File: config.mk
export PLATFORM = asap7
export DESIGN_NAME = calc_issue_unit
export DESIGN_NICKNAME = d
export VERILOG_FILES = /design/src/rtl/calc_pkg.sv /design/src/rtl/calc_decode.sv /design/src/rtl/calc_issue_unit.sv
export SDC_FILE = /design/constraint.sdc
export NUM_CORES = 1
export LEC_CHECK = 0
export BUFFER_PORTS_ARGS = -buffer_cell BUFx2_ASAP7_75t_R
export CORE_UTILIZATION = 50
export CORNER = TC
export DETAILED_ROUTE_END_ITERATION = 8
export GPL_TIMING_DRIVEN = 0
export PLACE_DENSITY = 0.82
export SETUP_SLACK_MARGIN = 30.0
export SLEW_MARGIN = 25
export SYNTH_ARGS = -nofsm -noshare
export SYNTH_HDL_FRONTEND = slang
export SYNTH_SLANG_ARGS = --single-unit
export TNS_END_PERCENT = 50
File: constraint.sdc
# times in ps, capacitances in fF
create_clock -name clk -period 270 [get_ports clk]
set_input_delay 27 -clock clk [delete_from_list [all_inputs] [get_ports clk]]
set_output_delay 27 -clock clk [all_outputs]
set_load 3 [all_outputs]
File: src/rtl/calc_pkg.sv
// calc_pkg: shared definitions for the calc issue stage.
//   OPCODE_CALC      default custom-0 opcode accepted as a calc instruction
//   FUNCT3_BMI/BMR   funct3 encodings of the two legal calc operations
//   calc_state_t     issue FSM states
//   *_LSB / *_MSB    R-type instruction field positions
//   calc_dec_t       decoder output bundle
package calc_pkg;

    localparam logic [6:0] OPCODE_CALC = 7'b0001011;
    localparam logic [2:0] FUNCT3_BMI  = 3'b000;
    localparam logic [2:0] FUNCT3_BMR  = 3'b001;

    typedef enum logic [1:0] {
        IDLE = 2'd0,
        EXEC = 2'd1,
        OUT  = 2'd2
    } calc_state_t;

    localparam int OPCODE_LSB = 0;
    localparam int OPCODE_MSB = 6;
    localparam int RD_LSB     = 7;
    localparam int RD_MSB     = 11;
    localparam int FUNCT3_LSB = 12;
    localparam int FUNCT3_MSB = 14;
    localparam int RS1_MSB    = 19;
    localparam int RS2_LSB    = 20;
    localparam int RS2_MSB    = 24;
    localparam int FUNCT7_LSB = 25;
    localparam int FUNCT7_MSB = 31;

    typedef struct packed {
        logic       is_bmi;
        logic       is_bmr;
        logic       illegal;
        logic [4:0] rd;
        logic [6:0] funct7;
    } calc_dec_t;

endpackage

File: src/rtl/calc_decode.sv
// calc_decode: purely combinational decode of an R-type calc instruction.
//   instr  in  32  raw instruction word
//   dec    out     {is_bmi, is_bmr, illegal, rd, funct7}; at most one select set,
//                  illegal set whenever neither select is set
module calc_decode #(
    parameter logic [6:0] OPCODE_CALC = calc_pkg::OPCODE_CALC
) (
    input  logic [31:0]         instr,
    output calc_pkg::calc_dec_t dec
);
    import calc_pkg::*;

    // Register-source fields travel separately as operand data.
    logic unused_rs_fields_s;
    assign unused_rs_fields_s = ^instr[RS2_MSB:FUNCT3_MSB+1] ^ instr[RS1_MSB];

    // Field extraction and legality check.
    always_comb begin
        dec        = '0;
        dec.rd     = instr[RD_MSB:RD_LSB];
        dec.funct7 = instr[FUNCT7_MSB:FUNCT7_LSB];
        if (instr[OPCODE_MSB:OPCODE_LSB] == OPCODE_CALC) begin
            case (instr[FUNCT3_MSB:FUNCT3_LSB])
                FUNCT3_BMI: dec.is_bmi  = 1'b1;
                FUNCT3_BMR: dec.is_bmr  = 1'b1;
                default:    dec.illegal = 1'b1;
            endcase
        end else begin
            dec.illegal = 1'b1;
        end
    end

endmodule

File: src/rtl/calc_issue_unit.sv
// calc_issue_unit: single-entry issue stage in front of the combinational BMI/BMR ALU.
// Accepts one instruction + operands, holds the ALU inputs for ALU_LAT cycles,
// captures the ALU result and offers it to writeback with valid/ready.
//   clk, rst_n                          clock, async active-low reset
//   in_valid/in_ready, in_instr,        instruction input handshake and operands
//   in_rs1_data (height), in_rs2_data (weight)
//   alu_is_calc_bmi/bmr, alu_height,    registered ALU control and data
//   alu_weight, alu_funct7, alu_result  (alu_result is the ALU's combinational answer)
//   out_valid/out_ready, out_rd,        result output handshake
//   out_result, out_illegal
module calc_issue_unit #(
    parameter logic [6:0] OPCODE_CALC = calc_pkg::OPCODE_CALC,
    parameter int         ALU_LAT     = 2
) (
    input  logic        clk,
    input  logic        rst_n,
    input  logic        in_valid,
    output logic        in_ready,
    input  logic [31:0] in_instr,
    input  logic [31:0] in_rs1_data,
    input  logic [31:0] in_rs2_data,
    output logic        alu_is_calc_bmi,
    output logic        alu_is_calc_bmr,
    output logic [31:0] alu_height,
    output logic [31:0] alu_weight,
    output logic [6:0]  alu_funct7,
    input  logic [31:0] alu_result,
    output logic        out_valid,
    input  logic        out_ready,
    output logic [4:0]  out_rd,
    output logic [31:0] out_result,
    output logic        out_illegal
);
    import calc_pkg::*;

    // The count runs ALU_LAT-1 down to 0 so the inputs are held exactly ALU_LAT cycles.
    localparam logic [3:0] CNT_LOAD = 4'(ALU_LAT - 1);

    calc_state_t state_r;
    calc_state_t state_nxt_s;
    logic [3:0]  cnt_r;
    logic [3:0]  cnt_nxt_s;
    logic        accept_s;
    logic        capture_s;
    logic        release_s;
    logic        illegal_r;
    logic [4:0]  rd_r;
    calc_dec_t   dec_s;

    calc_decode #(.OPCODE_CALC(OPCODE_CALC)) u_decode (
        .instr (in_instr),
        .dec   (dec_s)
    );

    // Next-state, counter and strobe logic.
    always_comb begin
        state_nxt_s = state_r;
        cnt_nxt_s   = cnt_r;
        accept_s    = 1'b0;
        capture_s   = 1'b0;
        release_s   = 1'b0;
        case (state_r)
            IDLE: begin
                if (in_valid) begin
                    accept_s    = 1'b1;
                    cnt_nxt_s   = CNT_LOAD;
                    state_nxt_s = EXEC;
                end else begin
                    state_nxt_s = IDLE;
                end
            end
            EXEC: begin
                if (cnt_r == 4'd0) begin
                    capture_s   = 1'b1;
                    state_nxt_s = OUT;
                end else begin
                    cnt_nxt_s = cnt_r - 4'd1;
                end
            end
            OUT: begin
                if (out_ready) begin
                    release_s   = 1'b1;
                    state_nxt_s = IDLE;
                end else begin
                    state_nxt_s = OUT;
                end
            end
            default: begin
                state_nxt_s = IDLE;
                cnt_nxt_s   = 4'd0;
            end
        endcase
    end

    // State and counter registers.
    always_ff @(posedge clk or negedge rst_n) begin
        if (!rst_n) begin
            state_r <= IDLE;
            cnt_r   <= 4'd0;
        end else begin
            state_r <= state_nxt_s;
            cnt_r   <= cnt_nxt_s;
        end
    end

    // Registered outputs; handshake flags are derived from the next state so they
    // never depend combinationally on in_valid or out_ready.
    always_ff @(posedge clk or negedge rst_n) begin
        if (!rst_n) begin
            in_ready        <= 1'b1;
            out_valid       <= 1'b0;
            alu_is_calc_bmi <= 1'b0;
            alu_is_calc_bmr <= 1'b0;
            alu_height      <= 32'd0;
            alu_weight      <= 32'd0;
            alu_funct7      <= 7'd0;
            rd_r            <= 5'd0;
            illegal_r       <= 1'b0;
            out_rd          <= 5'd0;
            out_result      <= 32'd0;
            out_illegal     <= 1'b0;
        end else begin
            in_ready  <= (state_nxt_s == IDLE);
            out_valid <= (state_nxt_s == OUT);
            if (accept_s) begin
                alu_is_calc_bmi <= dec_s.is_bmi;
                alu_is_calc_bmr <= dec_s.is_bmr;
                alu_height      <= in_rs1_data;
                alu_weight      <= in_rs2_data;
                alu_funct7      <= dec_s.funct7;
                rd_r            <= dec_s.rd;
                illegal_r       <= dec_s.illegal;
            end else if (release_s) begin
                // Operands stay put; only the op selects are withdrawn.
                alu_is_calc_bmi <= 1'b0;
                alu_is_calc_bmr <= 1'b0;
            end
            if (capture_s) begin
                out_rd      <= rd_r;
                out_illegal <= illegal_r;
                out_result  <= illegal_r ? 32'd0 : alu_result;
            end
        end
    end

endmodule

==> results of run 1 <==
==> sequential cells by signal, indices dropped and copies added (netlist names), 4 cells and up <==
register,count
alu_height,32
cnt_r,4
out_rd,5
alu_weight,32
rd_r,5
alu_funct7,7
out_result,32
==> synth_stat cells, drive strengths merged <==
cell type	count	share of area [%]
OR3	2	0.22
NOR2	5	0.55
INV	120	6.7
AND3	35	3.9
AO21	110	13
AND2	72	8.0
AOI21	6	0.89
TIEHI	1	0.055
OR2	3	0.33
OR4	2	0.26
OAI21	2	0.30
DFFASRHQN	124	59
BUF	30	3.4
NAND2	13	1.4
AO32	2	0.30
OA21	8	1.0
AND4	4	0.52
==> final timing paths <==
| check | from | endpoint | cells after the start |
|---|---|---|---|
| min in group asynchronous | rst_n | out_result[9]$_DFFE_PN0P_ | 5 |
| max reg2reg | cnt_r[1]$_DFFE_PN0P_ | out_result[29]$_DFFE_PN0P_ | 6 |
| min | in_instr[3] | alu_is_calc_bmi$_DFFE_PN0P_ | 4 |
| max | cnt_r[1]$_DFFE_PN0P_ | out_result[29]$_DFFE_PN0P_ | 6 |
| min reg2reg | cnt_r[3]$_DFFE_PN0P_ | cnt_r[3]$_DFFE_PN0P_ | 1 |
| max in group asynchronous | rst_n | out_result[17]$_DFFE_PN0P_ | 5 |
==> critical path: stages (launching register included) <==
cell,delay [ps]
DFFASRHQNx1,69
AND4x2,43
AND3x1,30
BUFx6f,22
BUFx6f,22
AND3x1,27
AO21x2,18
==> layer usage <==
layer	track usage, %	part of all wire [%]
M2	26.7	29
M3	27.5	51
M4	6.02	15
M5	4.52	4.9
M6	0	0
M7	0	0
==> what timing repair did <==
action | CTS | global route
endpoints found under the setup margin | 110 | 117
hold endpoints to repair | 150 | 19
resized for setup | 15 | 11
hold buffers | 207 | 30
setup buffers | 11 | 5
pin swaps | 5 | 2
==> where the power goes <==
group	total, µW	internal (µW)	switching, µW	leakage [µW]
Clock	596	383	213	0.00767
Sequential	790	725	65.4	0.0201
Combinational	1180	539	638	0.0757
Total	2560	1650	917	0.103
==> per-stage QoR <==
step,total power (µW),worst slack [ps]
5_1_grt,2640,13.0
2_1_floorplan,1520,21.0
6_report,2560,17.5
3_5_place_dp,1830,7.58
4_1_cts,2520,8.48
3_3_place_gp,1820,-68.5
==> final cells by class <==
| cell class | instances | area (µm²) |
|---|---|---|
| Inverter | 120 | 5.28 |
| Sequential cell | 124 | 47.0 |
| Fill cell | 586 | 26.0 |
| Clock inverter | 3 | 0.233 |
| Clock buffer | 27 | 5.06 |
| Multi-Input combinational cell | 264 | 24.1 |
| Buffer | 30 | 3.12 |
| Timing Repair Buffer | 489 | 36.7 |
| Tie cell | 124 | 5.42 |
| Tap cell | 92 | 2.68 |
==> kinds of logic (layout without fill, tap and decap cells) <==
group	Yosys count	in the layout	synth area share, %
flops	124	124	59.5
other cells	1	124	0.0554
buf+inv	150	669	10.1
simple gates	136	136	15.2
compound gates	128	128	15.2
==> out/metrics.cfg, run 1 <==
[run_status]
status=finished clean

[clocking]
cts_tree=built
cts_inserted_buffers=17
max-clock-path-buffers=2
insertion_delay_ps=83
clk_pin_slew_ps=14
htreeDepth=4
cts.sinks=124
root_buffer=BUFx4

[yosys]
syn_area_um2=79.0
synthCells=539
synth-seq-cells=124
ys.warnings.count=1
avgSynthCellArea_um2=0.147
ys_seq_area_share_pct=59.5
synthDistinctLibCells=22

[layout]
synthToLayoutAreaGrowth_pct=64.1
final_cell_mix=481 x BUFx2, 124 x DFFASRHQNx1, 124 x TIEHIx1, 118 x INVx1, 80 x AO21x1
stdcell_count=1273
diodes=0
final_nets=1302
layout_commonest_cell=BUFx2
drive_above_1_share_pct=56.5
fin_util_pct=83.3
finish.instance_area_um2=130

[worst_setup_path]
cp.arrival_ps=315
worstPathRequired_ps=333
startpoint_type=register
crit_type=register to register
endpoint_kind=register
cp_max_fo=10
ff2ff_setup_slack_ps=17

[flow_run]
cap_viol_max_count=0

[timing]
final_max_slew_viol_count=0
tightestPinTransition_ps=138
whs_ps=3.99
final-hold-violation-count=0
setup_violations=0
layout_min_cycle_time_ps=253
fmax_mhz=3960
fin_tns_setup_ps=0
rsz0062_at_grt=yes
relSlewSlack_pct=56.9
worst_clock_skew_ps=5.87
post-route-period-util_pct=93.5

[drt]
detail-route-antenna-nets=0
drc_errors=0
drt_pass1_iterations=4
wl_m3_mm=1.20
vias=7580
drt_iter0_drc=174
wl_m4_um=358
via_per_inst=5.95
drt_wl_total_mm=2.35
wl_m2_um=681
routedWlPerCell_um=1.85

[hold_path]
min_path_type=primary input to register

[floorplanning]
die_w_um=14.6
start_util_pct=50.8
io_pins=245
rows=46
die-area_um2=212
coreArea_um2=156
die_y_um=14.6

[place]
dp_hpwl_mm=1.36
placed_area_um2=105
io_buffers=234
globalplace.congestion=0.571
placed_cells=990

[global_routing]
grt_max_degree=55
gr-total-overflow=0
grt_pass1_wl_mm=3.57
grt_pass1_vias=7299
grt_util_all_layers_pct=13.2

[power]
power.leakage_uw=0.103
ir_drop_mv=6.49
p_per_area_nw_per_um2=19800

Note: power is estimated with default switching activity, not from simulation.
==> inputs of run 2 (changes only) <==
Settings changed: CORE_UTILIZATION 50 to 55, PLACE_DENSITY 0.82 to 0.88, SYNTH_HIERARCHICAL from default to 1, SYNTH_MINIMUM_KEEP_SIZE from default to 0.
Clock period 270 ps to 310 ps, I/O delays scaled along.
==> out/metrics.cfg, run 2 <==
[drt]
routedWlPerCell_um=2.06
drt_iter0_drc=229
vias=7564
via_per_inst=6.37
wl_m4_um=290
drc_errors=0
drt_pass1_iterations=4
drt_wl_total_mm=2.44
wl_m2_um=685
wl_m3_mm=1.30
topRoutingLayerUsed=M5
detail-route-antenna-nets=0

[worst_setup_path]
cpMaxStageDelayCell=DFFASRHQNx1
cp_max_fo=10
rr_startpoint=cnt_r[1]$_DFFE_PN0P_
crit_type=register to register
cp_num_cells=4
crit_buf_inv=1
crit_family=simple AND/OR/NAND/NOR gates
max_stage_delay_ps=80
path_cells=AND4x1 > BUFx3 > AND5x1 > AO21x2
ff2ff_setup_slack_ps=57
crit_start=cnt_r[1]$_DFFE_PN0P_
cp.arrival_ps=316
worstPathRequired_ps=373
crit_path_end=out_result[16]$_DFFE_PN0P_
startpoint_type=register
reg2reg_to=out_result[16]$_DFFE_PN0P_
endpoint_kind=register
r2r_cells=4

[clocking]
cts_inserted_buffers=17
postCtsSetupBuffers=0
max-clock-path-buffers=2
insertion_delay_ps=83
root_buffer=BUFx4
cts_tree=built
cts.sinks=124
cts_resized=0
cts_hold_buf=120
htreeDepth=4
clk_pin_slew_ps=14

[yosys]
ys.warnings.count=33
ys_top_cells_by_area=DFFASRHQNx1 57%, AND2x2 7.6%, AO21x1 7.1%
synth-seq-cells=124
synth_most_common_cell=DFFASRHQNx1
async_flop_share_pct=100
synth_top_area_share_pct=56.7
synthCells=561
synth_common_cells=124 x DFFASRHQNx1, 118 x INVx1, 72 x AND2x2
ys_seq_area_share_pct=56.7
syn_area_um2=83.0
synthDistinctLibCells=31
yosys_most_used_dff=DFFASRHQNx1
avgSynthCellArea_um2=0.148
synth_top_area_cell=DFFASRHQNx1

[place]
placed_cells=998
globalplace.congestion=0.597
pre_cts_slack_ps=65.0
dp_hpwl_mm=1.51
io_buffers=222

[timing]
rsz0062_at_grt=no
layout_min_cycle_time_ps=253
worst_clock_skew_ps=4.63
setup_violations=0
setup_ws_ps=57.0
final_max_slew_viol_count=0
tightestPinTransition_ps=79.7
fmax_mhz=3950
final-hold-violation-count=0
relSlewSlack_pct=75.1
post-route-period-util_pct=81.6

[floorplanning]
die_y_um=14.3
coreArea_um2=148
io_pins=245
rows=45
die_w_um=14.3
start_util_pct=55.9
die-area_um2=204

[layout]
drive_above_1_share_pct=53.6
synthToLayoutAreaGrowth_pct=50.6
fill_cells=542
final_nets=1219
stdcell_count=1188
layout_commonest_cell=BUFx2
diodes=0
final_cell_mix=417 x BUFx2, 124 x DFFASRHQNx1, 124 x TIEHIx1, 118 x INVx1, 72 x AND2x2
reg.largest.list=alu_height x32, alu_weight x32, out_result x32

[power]
ir_drop_mv=7.10
p_per_area_nw_per_um2=20700
power_uw=2590
power.leakage_uw=0.0923

[run_status]
status=finished clean

[global_routing]
grt_util_all_layers_pct=13.6
grt_max_degree=56
grt_pass1_wl_mm=3.55
gr-total-overflow=0
grt_pass1_vias=7174

[flow_run]
cap_viol_max_count=0

[hold_path]
min_path_type=primary input to asynchronous set/reset pin

[run 2: final cells by class]
| class | count | area [µm²] | share of cell area, % |
|---|---|---|---|
| clock inverter | 4 | 0.306 | 0.245 |
| sequential | 124 | 47.0 | 37.6 |
| buffer | 49 | 4.39 | 3.51 |
| tie | 124 | 5.42 | 4.34 |
| multi-input combinational | 267 | 26.2 | 21.0 |
| inverter | 120 | 5.28 | 4.22 |
| tap | 90 | 2.62 | 2.10 |
| timing repair buffer | 384 | 28.8 | 23.0 |
| clock buffer | 26 | 4.90 | 3.92 |
[run 2: cell families after synthesis]
kind of cell           after synthesis  synth area share, %
buffers and inverters              169                 11.7
and+or+nand+nor                    140                 16.7
AOI/OAI and AO/OA                  127                 14.9
DFF                                124                 56.7
other                                1               0.0527
[run 2: tightest hold or removal path: stages]
cell and delay [ps]:
BUFx2 13, BUFx2 16, BUFx5 23, BUFx24 27
[run 2: metrics by stage]
stage	TNS, ps	instance area [µm²]	utilization [%]	hold WS [ps]
floorplan	0	88.3	-	4.33
global placement	-29.5	107	72.3	55.7
detailed placement	0	108	72.9	35.8
CTS	0	122	82.3	0.307
global route	0	125	84.3	0.126
finish	0	125	84.3	3.00
[run 2: routing by layer]
| metal | up-vias | track usage (%) |
|---|---|---|
| M3 | 754 | 28.8 |
| M5 | 0 | 6.66 |
| M6 | 0 | 0 |
| M4 | 199 | 4.80 |
| M2 | 3896 | 26.6 |
| M1 | 2715 | - |
| M7 | - | 0 |
[run 2: how the worst min path moves through the flow]
stage / startpoint / cells past startpoint / end
global route: in_instr[10] / 4 / rd_r[3]$_DFFE_PN0P_
CTS: in_valid / 4 / state_r[0]$_DFF_PN0_
global placement: in_instr[11] / 2 / rd_r[4]$_DFFE_PN0P_
finish: rst_n / 4 / out_rd[2]$_DFFE_PN0P_
floorplan: rst_n / 0 / in_ready$_DFF_PN1_
detailed placement: rst_n / 1 / alu_height[17]$_DFFE_PN0P_
[run 2: where the power goes]
part / switching, µW / internal [µW]
logic: 705 / 551
clock network: 188 / 324
registers: 85.1 / 732
==> inputs of run 3 (changes only) <==
Settings changed: CORE_UTILIZATION 55 to 51, PLACE_DENSITY 0.88 to 0.82.
Clock period 310 ps to 260 ps, I/O delays scaled along.
==> out/metrics.cfg, run 3 (synthesis results as in run 2) <==
[run_status]
status=finished clean

[timing]
whs_ps=4.35
final_max_slew_viol_count=0
relSlewSlack_pct=72.8
rsz0062_at_grt=yes
final-hold-violation-count=0
setup_violations=0
layout_min_cycle_time_ps=239
tightestPinTransition_ps=87.0
worst_clock_skew_ps=6.27
fmax_mhz=4190
post-route-period-util_pct=91.9
setup_ws_ps=21.1

[worst_setup_path]
cp_max_fo=10
crit_buf_inv=1
max_stage_delay_ps=64
crit_family=simple AND/OR/NAND/NOR gates
cp.arrival_ps=302
worstPathRequired_ps=324
path_cells=AND4x2 > BUFx6f > AND5x1 > AO21x2
cpMaxStageDelayCell=DFFASRHQNx1
startpoint_type=register
endpoint_kind=register
crit_type=register to register

[floorplanning]
die_w_um=14.8
die-area_um2=218
start_util_pct=52.6
coreArea_um2=158
rows=46
die_y_um=14.8
io_pins=245

[global_routing]
grt_pass1_vias=7625
grt_use_m4_pct=4.47
grt_max_degree=58
m3_usage_pct=29.7
grt_util_all_layers_pct=13.7
gr-total-overflow=0
grt_busiest_layer=M3
grt_pass1_wl_mm=3.70
use_m2_pct=26.2

[drt]
routedWlPerCell_um=1.99
vias=7944
detail-route-antenna-nets=0
drc_errors=0
drt_pass1_iterations=4
drt_iter0_drc=213
via_per_inst=6.21
drt_wl_total_mm=2.54

[layout]
final_nets=1306
synthToLayoutAreaGrowth_pct=60.8
drive_above_1_share_pct=57.7
reg.largest.list=alu_height x32, alu_weight x32, out_result x32
layout_commonest_cell=BUFx2
final_cell_mix=475 x BUFx2, 124 x DFFASRHQNx1, 124 x TIEHIx1, 118 x INVx1, 72 x AND2x2
diodes=0

[hold_path]
min_path_type=primary input to register

[clocking]
cts.sinks=124
clk_pin_slew_ps=15
root_buffer=BUFx4
cts_tree=built
htreeDepth=4
cts_inserted_buffers=17
max-clock-path-buffers=2
insertion_delay_ps=84

[power]
power.leakage_uw=0.102
ir_drop_mv=6.93
p_per_area_nw_per_um2=23800

[place]
pre_cts_slack_ps=12.3
globalplace.congestion=0.584
dp_hpwl_mm=1.48
io_buffers=222

[flow_run]
cap_viol_max_count=0

==> run 3: area by class of cell <==
type,count,area [µm²]
Clock buffer,20,3.92
Multi-Input combinational cell,267,27.3
Inverter,120,5.28
Sequential cell,124,47.0
Buffer,49,4.80
Clock inverter,12,1.06
Timing Repair Buffer,471,35.9
Tie cell,124,5.42
Fill cell,539,24.2
Tap cell,92,2.68
==> run 3: power by group <==
group          internal, µW  switching, µW
logic                   748            881
clock network           332            251
registers               872           93.9
total                  1950           1230
==> run 3: worst paths after layout <==
kind	from	cells after the start	slack, ps	end
setup / recovery	cnt_r[0]$_DFFE_PN0P_	4	21	out_result[18]$_DFFE_PN0P_
hold / removal	in_instr[3]	4	4	illegal_r$_DFFE_PN0P_
setup reg to reg	cnt_r[0]$_DFFE_PN0P_	4	21	out_result[18]$_DFFE_PN0P_
hold reg to reg	out_rd[1]$_DFFE_PN0P_	1	58	out_rd[1]$_DFFE_PN0P_
max in group asynchronous	rst_n	6	136	in_ready$_DFF_PN1_
min in group asynchronous	rst_n	5	16	alu_height[23]$_DFFE_PN0P_
==> run 3: metrics by stage <==
stage | instance area, µm² | std cells | utilization (%) | TNS (ps) | power [µW]
after global routing | 133 | 1279 | 84.6 | 0 | 3260
after floorplan | 88.3 | 684 | - | 0 | 1980
after detailed placement | 108 | 1000 | 68.6 | 0 | 2390
after CTS | 130 | 1254 | 82.3 | 0 | 3070
final | 133 | 1279 | 84.6 | 0 | 3180
after global placement | 107 | 998 | 68.0 | -74.8 | 2380
==> run 3: what timing repair did <==
item,in CTS,in global routing
hold buffers,210,17
setup buffers,11,6
gates resized for setup,11,23
pin swaps,1,6
setup endpoints to repair,60,103
cloned,1,2
endpoints found under the hold margin,241,17
==> run 3: tightest hold or removal path, delay by kind of cell <==
family | cells | cell delay [ps]
buf+inv | 1 | 13
compound gates | 1 | 20
simple gates | 2 | 42
==> run 3: metal layers <==
metal,routed length (µm),vias to the layer above
M1,-,2890
M2,701,4072
M3,1310,778
M4,332,196
M5,183,4
M6,0,4
M7,9,-
